<file path="src/rtl/dmem_ctrl.sv">
// Round-robin arbiter and sub-word sequencer between the core (C) and debug (D)
// ports and the 64-bit word-addressed data RAM.
module dmem_ctrl #(
    parameter int MEM_WORDS = 1024
) (
    input  logic        clk,
    input  logic        rst,
    input  logic        c_req,
    input  logic        c_we,
    input  logic [2:0]  c_funct3,
    input  logic [63:0] c_addr,
    input  logic [63:0] c_wdata,
    output logic        c_gnt,
    output logic        c_done,
    output logic        c_err,
    output logic [63:0] c_rdata,
    input  logic        d_req,
    input  logic        d_we,
    input  logic [2:0]  d_funct3,
    input  logic [63:0] d_addr,
    input  logic [63:0] d_wdata,
    output logic        d_gnt,
    output logic        d_done,
    output logic        d_err,
    output logic [63:0] d_rdata,
    output logic        mem_we,
    output logic [63:0] mem_a,
    output logic [63:0] mem_wd,
    input  logic [63:0] mem_rd,
    output logic        busy
);

    typedef enum logic [1:0] {
        IDLE,
        ACCESS,
        RESP
    } state_t;

    localparam logic [63:0] ADDR_LIMIT = 64'(MEM_WORDS) << 3;

    state_t      r_state;
    state_t      w_stateNext;
    logic        r_rrLast;
    logic        r_owner;
    logic        r_we;
    logic [2:0]  r_funct3;
    logic [63:0] r_addr;
    logic [63:0] r_wdata;
    logic [63:0] r_cRdata;
    logic [63:0] r_dRdata;

    logic        w_grantC;
    logic        w_grantD;
    logic        w_misaligned;
    logic        w_err;
    logic [5:0]  w_shift;
    logic [63:0] w_lane;
    logic [63:0] w_loadData;
    logic [63:0] w_sizeMask;
    logic [63:0] w_laneMask;
    logic [63:0] w_merged;
    logic [63:0] w_result;

    // r_rrLast/r_owner encode the port as 0=C, 1=D; a tie goes to the port not served last.
    assign w_grantC = c_req && (!d_req || r_rrLast);
    assign w_grantD = d_req && !w_grantC;

    always_comb begin
        w_misaligned = 1'b0;
        case (r_funct3[1:0])
            2'b01:   w_misaligned = r_addr[0];
            2'b10:   w_misaligned = |r_addr[1:0];
            2'b11:   w_misaligned = |r_addr[2:0];
            default: w_misaligned = 1'b0;
        endcase
    end

    assign w_err = (r_funct3 == 3'b111) || (r_we && r_funct3[2]) || w_misaligned
                   || (r_addr >= ADDR_LIMIT);

    assign w_shift = {r_addr[2:0], 3'b000};
    assign w_lane  = mem_rd >> w_shift;

    always_comb begin
        w_loadData = 64'd0;
        w_sizeMask = 64'hFFFF_FFFF_FFFF_FFFF;
        case (r_funct3)
            3'b000:  w_loadData = {{56{w_lane[7]}}, w_lane[7:0]};
            3'b001:  w_loadData = {{48{w_lane[15]}}, w_lane[15:0]};
            3'b010:  w_loadData = {{32{w_lane[31]}}, w_lane[31:0]};
            3'b011:  w_loadData = w_lane;
            3'b100:  w_loadData = {56'd0, w_lane[7:0]};
            3'b101:  w_loadData = {48'd0, w_lane[15:0]};
            3'b110:  w_loadData = {32'd0, w_lane[31:0]};
            default: w_loadData = 64'd0;
        endcase
        case (r_funct3[1:0])
            2'b00:   w_sizeMask = 64'h0000_0000_0000_00FF;
            2'b01:   w_sizeMask = 64'h0000_0000_0000_FFFF;
            2'b10:   w_sizeMask = 64'h0000_0000_FFFF_FFFF;
            default: w_sizeMask = 64'hFFFF_FFFF_FFFF_FFFF;
        endcase
    end

    // Sub-word stores are a read-modify-write of the whole word within the single ACCESS cycle.
    assign w_laneMask = w_sizeMask << w_shift;
    assign w_merged   = (mem_rd & ~w_laneMask) | ((r_wdata << w_shift) & w_laneMask);
    assign w_result   = (r_we || w_err) ? 64'd0 : w_loadData;

    always_ff @(posedge clk or posedge rst) begin
        if (rst) begin
            r_state <= IDLE;
        end else begin
            r_state <= w_stateNext;
        end
    end

    // Outputs decode purely from state, so an async reset drops mem_we at once.
    always_comb begin
        w_stateNext = r_state;
        c_gnt       = 1'b0;
        d_gnt       = 1'b0;
        c_done      = 1'b0;
        d_done      = 1'b0;
        c_err       = 1'b0;
        d_err       = 1'b0;
        mem_we      = 1'b0;
        mem_wd      = 64'd0;
        busy        = (r_state != IDLE);
        case (r_state)
            IDLE: begin
                if (w_grantC || w_grantD) begin
                    w_stateNext = ACCESS;
                end
            end
            ACCESS: begin
                w_stateNext = RESP;
                c_gnt       = !r_owner;
                d_gnt       = r_owner;
                mem_we      = r_we && !w_err;
                mem_wd      = (r_we && !w_err) ? w_merged : 64'd0;
            end
            RESP: begin
                w_stateNext = IDLE;
                c_done      = !r_owner;
                d_done      = r_owner;
                c_err       = !r_owner && w_err;
                d_err       = r_owner && w_err;
            end
            default: w_stateNext = IDLE;
        endcase
    end

    assign mem_a   = {r_addr[63:3], 3'b000};
    assign c_rdata = r_cRdata;
    assign d_rdata = r_dRdata;

    always_ff @(posedge clk or posedge rst) begin
        if (rst) begin
            r_rrLast <= 1'b1;
            r_owner  <= 1'b0;
            r_we     <= 1'b0;
            r_funct3 <= 3'd0;
            r_addr   <= 64'd0;
            r_wdata  <= 64'd0;
            r_cRdata <= 64'd0;
            r_dRdata <= 64'd0;
        end else begin
            if (r_state == IDLE && (w_grantC || w_grantD)) begin
                r_rrLast <= w_grantD;
                r_owner  <= w_grantD;
                r_we     <= w_grantD ? d_we     : c_we;
                r_funct3 <= w_grantD ? d_funct3 : c_funct3;
                r_addr   <= w_grantD ? d_addr   : c_addr;
                r_wdata  <= w_grantD ? d_wdata  : c_wdata;
            end
            if (r_state == ACCESS) begin
                if (r_owner) begin
                    r_dRdata <= w_result;
                end else begin
                    r_cRdata <= w_result;
                end
            end
        end
    end

endmodule
</file>
<file path="config.mk">
export PLATFORM = ihp-sg13g2
export DESIGN_NAME = dmem_ctrl
export DESIGN_NICKNAME = d
export VERILOG_FILES = /design/src/rtl/dmem_ctrl.sv
export SDC_FILE = /design/constraint.sdc
export NUM_CORES = 1
export LEC_CHECK = 0
export BUFFER_PORTS_ARGS = -buffer_cell sg13g2_buf_2
export CAP_MARGIN = 20
export CELL_PAD_IN_SITES_DETAIL_PLACEMENT = 0
export CELL_PAD_IN_SITES_GLOBAL_PLACEMENT = 1
export CORE_MARGIN = 20
export CORE_UTILIZATION = 30
export CTS_CLUSTER_DIAMETER = 50
export DETAILED_ROUTE_END_ITERATION = 8
export HOLD_SLACK_MARGIN = 0.08
export PLACE_DENSITY_LB_ADDON = 0.25
export SLEW_MARGIN = 20
export SYNTH_ARGS = -nofsm -noshare
export SYNTH_HDL_FRONTEND = slang
export SYNTH_SLANG_ARGS = --single-unit
</file>
<file path="constraint.sdc">
create_clock -name clk -period 12.6 [get_ports clk]
set_clock_uncertainty 0.2 [all_clocks]
set_input_delay 0.63 -clock clk [delete_from_list [all_inputs] [get_ports clk]]
set_output_delay 0.63 -clock clk [all_outputs]
set_load 0.005 [all_outputs]
</file>
==> metrics.md, run 1 <==
| Metric | Value |
|---|---|
| Pwr Total | `4.39 mW` |
| Status | `complete, no violations` |
| Count leader, synth | `o21ai_1` |
| Wire length on Metal3 | `64300 um` |
| Worst-path clk slew | `0.02 ns` |
| WP depth | `10` |
| First-pass GRT wire length | `150000 um` |
| Fin crit share | `approximately a quarter` |
| HPWL after DPL | `95600 um` |
| Post CTS Setup Buffer Count | `0` |
| Leakage | `3960 nW` |
| Max-fanout violation count | `0` |
| Final Hold Fails | `0` |
| Worst reg2reg endpoint | `r_addr[4]` |
| Worst Hold End | `c_rdata[1]` |
| Largest family of logic cells by synthesized area | `compound AO/OA/AOI/OAI gates` |
| Sequential share of the synthesized area | `44.0%` |
| Die width | `353 um` |
| Largest net degree at the start of global routing | `9` |
| RR Startpoint | `r_state[0]` |
| CORE AREA | `96900 um2` |
| Post-CTS Hold Buffers | `0` |
| Routed Antenna Nets | `0` |
| Iter 0 DRT Violations | `864` |
| Primary FF master, synth | `dfrbpq_1` |
| Clk Latency, worst-skew pair | `0.29 ns` |
| Pwr Density | `119 nW/um2` |
| Finished Layout Cells | `2526` |
| Syn_area_per_cell | `15.9 um2` |
| Max incr delay on CP | `around 0.35 ns` |
| Mapped Cells | `between 1500 and 2000` |
| Worst Slack Setup Final | `between 9 and 10 ns` |
| RSZ-0062 raised after global routing | `no` |
| Fmax | `303 MHz` |
| Total gr overflow | `0` |
| DP Area | `~34000 um2` |
| Metal4 WL | `2360 um` |
| Placer Congestion | `0.664` |
| Total Wirelength | `110000 um` |
| Post-synthesis xor/xnor area fraction | `0%` |
| Reg area | `about 13000 um2` |
| CTS Buf Count | `57` |
| Worst R2R Setup Slack | `9.97 ns` |
| Placed insts | `between 2000 and 2500` |
| Metal2 WL | `42700 um` |
| Nets | `2823` |
| Die ar. | `125000 um2` |
| Post-synthesis simple-gate area fraction | `11.1%` |
| Worst-path cell chain | `nor4_1 > nand4_1 > or4_1 > nor2_2 > nand3_1 > buf_1 > buf_1 > buf_1 > nor2b_1 > buf_2` |
| Bufs on Longest Clock Path | `3` |
| WL per Instance | `43.7 um` |
| Critical path's top delay family | `simple AND/OR/NAND/NOR gates` |
| Required time of the critical path | `11.77 ns` |
| Vias/cell | `6.25` |
| Hold Path Class | `flip-flop to flip-flop` |
| Compound-gate portion of the synthesized area | `20.6%` |
| Layout fillers | `between 6000 and 7000` |
| Ys Warns | `1` |
| CTS tree | `done` |
| Final instance area | `between 30000 and 40000 um2` |
| Fraction of layout cells with a size suffix above 1 | `28.7%` |
| Clock root buffer | `buf_16` |
| Top post-synthesis cells by count | `o21ai_1 (270), dfrbpq_1 (264), nand2_1 (214), a22oi_1 (203), inv_1 (167)` |
| Data arrival time of the worst path | `2.47 ns` |
| # Taps | `0` |
| Initial antenna violation count | `0` |
| # IOs | `596` |
| Slew Limit Fails | `0` |
| Hold path cells | `2` |
| CP endpoint kind | `output pin` |
| Post-CTS resize count | `0` |
| Worst slack, placed | `9.55 ns` |
| # DRC | `0` |
| Slowest stage cell, crit path | `nand3_1` |
| CTS sink cnt | `264` |
| Post-synthesis mux area share | `11.5%` |
| # H-tree levels | `3` |
| First-pass DRT Iterations | `5` |
| Rel. slew slack | `58.5%` |
| Final-report setup violation count | `0` |
| Crit-path most repeated cell | `buf_1` |
| Setup CP Type | `flip-flop to output pin` |
| Port bufs | `592` |
| Starting density of the core | `30.3%` |
| Max VDD drop | `3.52 mV` |
| Worst-Margin Slew | `1.04 ns` |
| Synth cell types | `37` |
| Die Y | `353 um` |
| Post-synth top area share | `between 40% and 50%` |
| TNS Setup | `0 ns` |
| Multi-input logic area | `12700 um2` |
| Number of diodes | `0` |
| Std cell rows | `82` |
| Gr usage total | `11.1%` |
| Worst setup SP type | `flip-flop` |
| Post-Syn Area | `29400 um2` |
| Total number of vias | `15796` |
| Top cells by area, synth | `dfrbpq_1 (44%), mux2_1 (9.1%), o21ai_1 (8.3%)` |
| HP Start | `c_rdata[1]` |
| Worst r2r path cells | `13` |
| Crit Path Max Fanout | `8` |
| Buf+Inv Stages, Crit Path | `4` |
| Final min period | `3.30 ns` |
| #FFs+latches synth | `between 200 and 300` |
| Leading area contributor after synthesis | `dfrbpq_1` |
| Max_cap viols | `0` |
| Layout area overhead | `25.5%` |
| Vias in the first global route | `17085` |
[where the power goes]
group / internal, mW / total [mW] / switching, mW
sequential: 1.51 / 1.65 / 0.139
combinational: 0.665 / 1.64 / 0.972
clock: 0.777 / 1.10 / 0.325
[logic make-up after synthesis]
group           after synthesis
mux                         176
flops                       264
simple gates                406
buf+inv                     423
other cells                   1
compound gates              584
[cell usage in the layout (no fill, tap or decap), types with 2 or more instances in the layout]
master / netlist / layout
and2_1: 20 / 20
a21o_1: 11 / 11
a221oi_1: 44 / 44
a22oi_1: 203 / 203
nor3_2: 2 / 2
dfrbpq_1: 264 / 264
nand4_1: 3 / 3
mux4_1: 8 / 8
o21ai_1: 270 / 270
nand2b_1: 27 / 27
mux2_2: 20 / 20
nand2_1: 214 / 214
buf_16: 5 / 65
mux2_1: 148 / 148
buf_8: 36 / 3
nor2_1: 63 / 63
nor3_1: 23 / 23
inv_2: 3 / 9
nor2_2: 2 / 2
nand3_1: 4 / 4
inv_4: 0 / 8
buf_2: 38 / 592
or2_1: 2 / 2
nor2b_1: 26 / 26
a21oi_2: 20 / 20
a21oi_1: 36 / 36
buf_1: 155 / 237
tielo: 1 / 3
nor4_1: 14 / 14
inv_1: 167 / 179
[layer usage]
metal | global-route usage, % | share of wire, % | vias to the layer above
Metal1 | - | - | 7926
Metal2 | 20.1 | 39 | 7483
Metal3 | 23.4 | 58 | 354
Metal4 | 0.218 | 2.1 | 33
Metal5 | 0.308 | 0.88 | -
[flip-flops by register name (all words and copies together) (netlist names)]
name	flops
r_state	2
r_addr	64
r_owner	1
r_rrLast	1
r_wdata	64
r_we	1
c_rdata	64
d_rdata	64
r_funct3	3
[final cells by class]
class / instances / area share, %
Clock buffer: 68 / 8.19
Tie cell: 3 / 0.0590
Clock inverter: 26 / 0.531
Timing Repair Buffer: 829 / 19.2
Inverter: 170 / 2.52
Multi-Input combinational cell: 1166 / 34.4
Sequential cell: 264 / 35.1
[worst register-to-register path, stage by stage, from the launching register on]
cell and delay (ns):
dfrbpq_1 0.18, nor2_1 0.19, inv_1 0.14, a21oi_1 0.09
and2_1 0.19, buf_1 0.19, buf_1 0.17, buf_1 0.18
buf_1 0.18, buf_1 0.21, buf_1 0.20, buf_1 0.21
a22oi_1 0.13, o21ai_1 0.05
[stage by stage]
step / util [%] / hold WS (ns)
2_1_floorplan: - / 0.0679
3_5_place_dp: 34.8 / 0.0750
4_1_cts: 38.1 / 0.0827
5_1_grt: 38.1 / 0.0931
6_report: 38.1 / 0.0810
3_3_place_gp: 34.8 / 0.0710
[how the worst max path moves through the flow]
stage | start | end | slack [ns]
final | r_addr[36] | mem_wd[59] | 9.30
after global routing | r_addr[36] | mem_wd[59] | 8.96
after CTS | r_addr[36] | mem_wd[59] | 9.19
after detailed placement | r_addr[36] | mem_wd[59] | 9.55
after global placement | r_addr[36] | mem_wd[56] | 9.66
after floorplan | rst | c_rdata[0] | 7.10
Power figures use the tool's default switching activity.
==> run 2, diff against run 1 <==
- ABC_AREA: default -> 1
- clock period: 12.6 -> 3.5 ns (I/O delays scaled with it)
==> metrics.md, run 2 <==
| Metric | Value |
|---|---|
| Layout fillers | `6341 (was 6283)` |
| Slew Limit Fails | `0 (unchanged)` |
| Top post-synthesis cells by count | `nand2_1 (646), dfrbpq_1 (264), o21ai_1 (207), nand3_1 (182), a21oi_1 (157) (was o21ai_1 (270), dfrbpq_1 (264), nand2_1 (214), a22oi_1 (203), inv_1 (167))` |
| TNS Setup | `0 ns (unchanged)` |
| Post-Syn Area | `30300 um2 (was 29400 um2)` |
| Sw power | `6.21 mW (was 1.44 mW)` |
| Iter 0 DRT Violations | `1062 (was 864)` |
| Multi-input logic area | `14000 um2 (was 12700 um2)` |
| # H-tree levels | `3 (unchanged)` |
| Data arrival time of the worst path | `2.50 ns (was 2.47 ns)` |
| Combinational share of power | `42.4% (was 37.3%)` |
| CTS Buf Count | `57 (unchanged)` |
| # IOs | `596 (unchanged)` |
| Worst-Margin Slew | `0.922 ns (was 1.04 ns)` |
| Post-CTS Hold Buffers | `274 (was 0)` |
| CTS tree | `done (unchanged)` |
| Std cell rows | `83 (was 82)` |
| # Taps | `0 (unchanged)` |
| Top cells by area, synth | `dfrbpq_1 (43%), nand2_1 (15%), o21ai_1 (6.2%) (was dfrbpq_1 (44%), mux2_1 (9.1%), o21ai_1 (8.3%))` |
| P_int | `11.8 mW (was 2.95 mW)` |
| Switching Share | `34.4% (was 32.7%)` |
| Largest net degree at the start of global routing | `9 (unchanged)` |
| Leading cell type in the layout, fill and taps excluded | `nand2_1 (was buf_2)` |
| Fmax | `347 MHz` |
| Mapped Cells | `2312 (was 1854)` |
| First-pass DRT Iterations | `5 (unchanged)` |
| Starting density of the core | `30.5% (was 30.3%)` |
| Hold Path Class | `flip-flop to flip-flop (unchanged)` |
| Final-report setup violation count | `0 (unchanged)` |
| Most frequent cells in the layout | `nand2_1 (646), buf_2 (594), buf_1 (276) (was buf_2 (592), o21ai_1 (270), dfrbpq_1 (264))` |
| Status | `complete, no violations (unchanged)` |
| Clock power frac | `22.1% (was 25.1%)` |
| Initial antenna violation count | `0 (unchanged)` |
| Primary FF master, synth | `dfrbpq_1 (unchanged)` |
| Max VDD drop | `24.2 mV (was 3.52 mV)` |
| Die Y | `358 um (was 353 um)` |
| Pwr Total | `18.0 mW (was 4.39 mW)` |
| HP Start | `d_rdata[62] (was c_rdata[1])` |
| Worst-path clk slew | `0.02 ns (about the same)` |
| WL per Instance | `36.4 um (was 43.7 um)` |
| Clock root buffer | `buf_16 (unchanged)` |
| Bufs on Longest Clock Path | `3 (unchanged)` |
| RR Startpoint | `r_state[0] (unchanged)` |
| Leading area contributor after synthesis | `dfrbpq_1 (unchanged)` |
| Vias/cell | `5.72 (was 6.25)` |
| Total number of vias | `18903 (was 15796)` |
| Total Wirelength | `120000 um (was 110000 um)` |
| Number of diodes | `0 (unchanged)` |
| Syn_area_per_cell | `13.1 um2 (was 15.9 um2)` |
| Final min period | `2.88 ns` |
| Vias in the first global route | `20444 (was 17085)` |
| Crit Path Max Fanout | `8 (unchanged)` |
| Fin crit share | `82.2%` |
| RSZ-0062 raised after global routing | `no (unchanged)` |
| Worst setup SP type | `flip-flop (unchanged)` |
| # DRC | `0 (unchanged)` |
| Placer Congestion | `0.653 (was 0.664)` |
| Setup CP Type | `flip-flop to output pin (unchanged)` |
| Post-synth top area share | `42.7% (was 44.0%)` |
| Final core occ | `43.1% (was 38.1%)` |
| Routed Antenna Nets | `0 (unchanged)` |
| Sequential share of the synthesized area | `42.7% (was 44.0%)` |
| Gr usage total | `12.0% (was 11.1%)` |
| Max-fanout violation count | `0 (unchanged)` |
| Nets | `3599 (was 2823)` |
| Fraction of layout cells with a size suffix above 1 | `23.4% (was 28.7%)` |
| Die ar. | `128000 um2 (was 125000 um2)` |
| #FFs+latches synth | `264 (unchanged)` |
| Post CTS Setup Buffer Count | `0 (unchanged)` |
| Worst slack, placed | `0.952 ns (was 9.55 ns)` |
| Rel. slew slack | `63.2% (was 58.5%)` |
| HPWL after DPL | `101000 um (was 95600 um)` |
| Count leader, synth | `nand2_1 (was o21ai_1)` |
| Seq pwr share | `35.5% (was 37.6%)` |
| CP endpoint kind | `output pin (unchanged)` |
| Die width | `358 um (was 353 um)` |
| Leakage | `3830 nW (was 3960 nW)` |
| Layout area overhead | `41.6% (was 25.5%)` |
| Total gr overflow | `0 (unchanged)` |
| CORE AREA | `99500 um2 (was 96900 um2)` |
| Synth cell types | `34 (was 37)` |
| Max_cap viols | `0 (unchanged)` |
| Worst Slack Setup Final | `0.622 ns (was 9.30 ns)` |
| Reg area | `12900 um2 (unchanged)` |
| First-pass GRT wire length | `168000 um (was 150000 um)` |
| Required time of the critical path | `3.12 ns (was 11.77 ns)` |
| Clk Latency, worst-skew pair | `0.29 ns (about the same)` |
| CTS sink cnt | `264 (unchanged)` |
| Final Hold Fails | `0 (unchanged)` |
| Ys Warns | `1 (unchanged)` |
| Post-CTS resize count | `0 (unchanged)` |
| Critical path origin | `r_addr[0] (was r_addr[36])` |
| Pwr Density | `420 nW/um2 (was 119 nW/um2)` |
| Port bufs | `592 (unchanged)` |
run 2: cell type report:
class / instances / area share [%]
Multi-Input combinational cell: 1642 / 32.6
Sequential cell: 264 / 30.1
Timing Repair Buffer: 1146 / 27.7
Clock buffer: 69 / 7.04
Inverter: 153 / 2.01
Clock inverter: 25 / 0.444
Tie cell: 3 / 0.0507
run 2: critical path: stages (launching register included):
cell and delay, ns:
dfrbpq_1 0.22, buf_1 0.20, inv_8 0.04, buf_1 0.16, nand2_1 0.10, a21oi_1 0.09
nand2_1 0.11, nor2_2 0.09, nand3_1 0.42, buf_1 0.19, buf_1 0.16, a21oi_1 0.26
buf_2 0.16
run 2: metrics by stage:
step                      std cells  cell area [um2]  hold WS (ns)
after floorplan                2314            30300        0.0703
final                          3302            42900        0.0917
after global placement         2934            35200        0.0815
after CTS                      3302            42900        0.0925
after detailed placement       2934            35200        0.0838
after global routing           3302            42900         0.101
run 2: power by group through the flow:
| stage | Combinational [mW] | Sequential [mW] | Clock, mW |
|---|---|---|---|
| after global routing | 8.37 | 6.49 | 4.14 |
| after floorplan | 4.17 | 6.10 | 0 |
| final | 7.65 | 6.39 | 3.99 |
| after detailed placement | 6.28 | 6.41 | 0 |
| after CTS | 7.52 | 6.39 | 4.00 |
| after global placement | 6.27 | 6.40 | 0 |
run 2: cell families after synthesis:
logic type                Yosys count  share of synthesized area (%)
AOI/OAI and AO/OA                 476                           15.3
xor gates and xnor gates            1                         0.0479
buffers and inverters             405                           11.2
DFF                               264                           42.7
muxes                               6                          0.359
other                               1                         0.0239
and+or+nand+nor                  1159                           30.5
run 2: path summary, 6_finish.rpt:
| kind | endpoint | slack [ns] | cells past startpoint |
|---|---|---|---|
| worst min-delay path | d_rdata[62] | 0.09 | 2 |
| worst max register to register | r_wdata[3] | 0.90 | 11 |
| worst min register to register | d_rdata[62] | 0.09 | 2 |
| max in group asynchronous | r_addr[7] | 2.14 | 6 |
| min in group asynchronous | c_rdata[10] | 0.13 | 3 |
| worst max-delay path | mem_wd[49] | 0.62 | 12 |
run 2: per-layer routing:
| layer | GRT usage [%] | wire, um |
|---|---|---|
| Metal5 | 0.160 | 725 |
| Metal4 | 0.156 | 3280 |
| Metal3 | 23.9 | 66400 |
| Metal2 | 23.5 | 49800 |
==> run 3, diff against run 2 <==
- clock period: 3.5 -> 2.45 ns (I/O delays scaled with it)
==> metrics.md, run 3 (same netlist as run 2, synthesis figures left out) <==
| Metric | Value |
|---|---|
| CTS Buf Count | `59 (was 57)` |
| Slew Limit Fails | `0 (unchanged)` |
| Rel. slew slack | `81.8% (was 63.2%)` |
| Clock power frac | `23.3% (was 22.1%)` |
| WL per Instance | `36.8 um (was 36.4 um)` |
| HPWL after DPL | `104000 um (was 101000 um)` |
| # H-tree levels | `3 (unchanged)` |
| Placed insts | `2956 (was 2934)` |
| Crit Path Max Fanout | `8 (unchanged)` |
| First-pass DRT Iterations | `5 (unchanged)` |
| Pwr Density | `612 nW/um2 (was 420 nW/um2)` |
| Seq pwr share | `34.2% (was 35.5%)` |
| Die ar. | `128000 um2 (unchanged)` |
| Worst r2r path cells | `10 (was 11)` |
| Total gr overflow | `0 (unchanged)` |
| Data arrival time of the worst path | `2.00 ns (was 2.50 ns)` |
| Vias/cell | `5.77 (was 5.72)` |
| Port bufs | `592 (unchanged)` |
| CTS tree | `done (unchanged)` |
| P_int | `17.5 mW (was 11.8 mW)` |
| Gr usage total | `12.2% (was 12.0%)` |
| Total Wirelength | `123000 um (was 120000 um)` |
| Layout area overhead | `44.4% (was 41.6%)` |
| Vias in the first global route | `20417 (was 20444)` |
| CP endpoint kind | `output pin (unchanged)` |
| Switching Share | `34.5% (was 34.4%)` |
| Slowest stage cell, crit path | `a221oi_1 (was nand3_1)` |
| Crit path to | `mem_wd[39] (was mem_wd[49])` |
| RR Startpoint | `r_state[0] (unchanged)` |
| Worst R2R Setup Slack | `0.23 ns (was 0.90 ns)` |
| First-pass GRT wire length | `170000 um (was 168000 um)` |
| Iter 0 DRT Violations | `1004 (was 1062)` |
| Most frequent cells in the layout | `nand2_1 (645), buf_2 (621), dlygate4sd3_1 (275) (was nand2_1 (646), buf_2 (594), buf_1 (276))` |
| Hold Path Class | `flip-flop to flip-flop (unchanged)` |
| CTS sink cnt | `264 (unchanged)` |
| Sw power | `9.25 mW (was 6.21 mW)` |
| Critical path's top delay family | `buffers and inverters (unchanged)` |
| Max-fanout violation count | `0 (unchanged)` |
| Fmax | `431 MHz` |
| Routed Antenna Nets | `0 (unchanged)` |
| Buf+Inv Stages, Crit Path | `5 (was 6)` |
| Die width | `358 um (unchanged)` |
| Worst-path clk slew | `0.02 ns (about the same)` |
| Number of diodes | `0 (unchanged)` |
| Die Y | `358 um (unchanged)` |
| Worst-path cell chain | `buf_4 > buf_2 > nor2_2 > inv_1 > nand2_1 > inv_1 > a221oi_1 > nor2_2 > buf_2 (was buf_1 > inv_8 > buf_1 > nand2_1 > a21oi_1 > nand2_1 > nor2_2 > nand3_1 > buf_1 > buf_1 > a21oi_1 > buf_2)` |
| WP depth | `9 (was 12)` |
| Largest net degree at the start of global routing | `9 (unchanged)` |
| Final Hold Fails | `0 (unchanged)` |
| Worst-Margin Slew | `0.457 ns (was 0.922 ns)` |
| Setup CP Type | `flip-flop to output pin (unchanged)` |
| CORE AREA | `99500 um2 (unchanged)` |
| Final-report setup violation count | `0 (unchanged)` |
| # Taps | `0 (unchanged)` |
| Status | `complete, no violations (unchanged)` |
| Worst reg2reg endpoint | `r_wdata[7] (was r_wdata[3])` |
| Max_cap viols | `0 (unchanged)` |
| Initial antenna violation count | `0 (unchanged)` |
| Final min period | `2.32 ns` |
| Max incr delay on CP | `0.39 ns (was 0.42 ns)` |
| Bufs on Longest Clock Path | `3 (unchanged)` |
| # DRC | `0 (unchanged)` |
| # IOs | `596 (unchanged)` |
| RSZ-0062 raised after global routing | `no (unchanged)` |
| Pwr Total | `26.8 mW (was 18.0 mW)` |
| Total number of vias | `19272 (was 18903)` |
| Clk Latency, worst-skew pair | `0.29 ns (about the same)` |
| Clock root buffer | `buf_16 (unchanged)` |
| Placer Congestion | `0.658 (was 0.653)` |
| Nets | `3636 (was 3599)` |
| Combinational share of power | `42.6% (was 42.4%)` |
| Std cell rows | `83 (unchanged)` |
| Worst setup SP type | `flip-flop (unchanged)` |
| Critical path origin | `r_addr[0] (unchanged)` |
| Fin crit share | `between 90% and 100%` |
| Required time of the critical path | `2.13 ns (was 3.12 ns)` |
| Starting density of the core | `30.5% (unchanged)` |
| Fraction of layout cells with a size suffix above 1 | `24.8% (was 23.4%)` |
| TNS Setup | `0 ns (unchanged)` |
| Leading cell type in the layout, fill and taps excluded | `nand2_1 (unchanged)` |
| Max VDD drop | `40.3 mV (was 24.2 mV)` |
| Finished Layout Cells | `3338 (was 3302)` |
| Leakage | `3790 nW (was 3830 nW)` |
## run 3: cell types whose count changed in the layout (fill, tap and decap cells not counted), sizes merged
cell         before  now
buf             941  982
dlygate4sd3     274  275
inv             178  172
## run 3: how the worst min path moves through the flow
stage,from,end,depth (start not counted)
3_3_place_gp,d_rdata[43],d_rdata[43],2
6_report,d_rdata[43],d_rdata[43],2
2_1_floorplan,c_addr[10],r_addr[10],2
4_1_cts,d_rdata[60],d_rdata[60],2
3_5_place_dp,d_rdata[60],d_rdata[60],2
5_1_grt,d_rdata[43],d_rdata[43],2
## run 3: power by group through the flow
| stage | Clock [mW] | Combinational [mW] | Sequential [mW] |
|---|---|---|---|
| finish | 6.23 | 11.4 | 9.15 |
| global route | 6.44 | 12.4 | 9.29 |
| CTS | 6.25 | 11.1 | 9.13 |
| detailed placement | 0 | 9.32 | 9.16 |
| global placement | 0 | 9.32 | 9.13 |
| floorplan | 0 | 5.96 | 8.68 |
## run 3: area by class of cell
cell class	count	area, um2
inverter	153	871
clock inverter	19	142
fill	6295	55800
multi-input combinational	1642	14000
clock buffer	76	3400
sequential	264	12900
tie	3	21.8
timing repair buffer	1181	12400
## run 3: stage by stage
stage / hold WS (ns) / util (%) / worst slack [ns] / cell area [um2]
CTS: 0.0903 / 43.8 / 0.0134 / 43600
finish: 0.0888 / 44.0 / 0.132 / 43800
detailed placement: 0.0827 / 35.7 / 0.00305 / 35500
global route: 0.104 / 44.0 / 0.00392 / 43800
global placement: 0.0823 / 35.7 / 0.0532 / 35500
floorplan: 0.0343 / - / 0.762 / 30300
## run 3: timing repair
item	4_1_cts	5_1_grt
setup endpoints to repair	65	44
pin swaps	1	18
hold buffers	275	0
gates cloned	0	0
endpoints found under the hold margin	164	0
resized for setup	4	18
setup buffers	2	10
## run 3: tightest hold or removal path: cells and delay by family, from the launching register on
family           cells  cell delay, ns
and+or+nand+nor      2            0.08
DFF                  1            0.17
## run 3: routing by layer
layer	GRT usage, %	routed length [um]
Metal5	0.104	420
Metal4	0.0928	3960
Metal2	23.9	50000
Metal3	24.3	68300
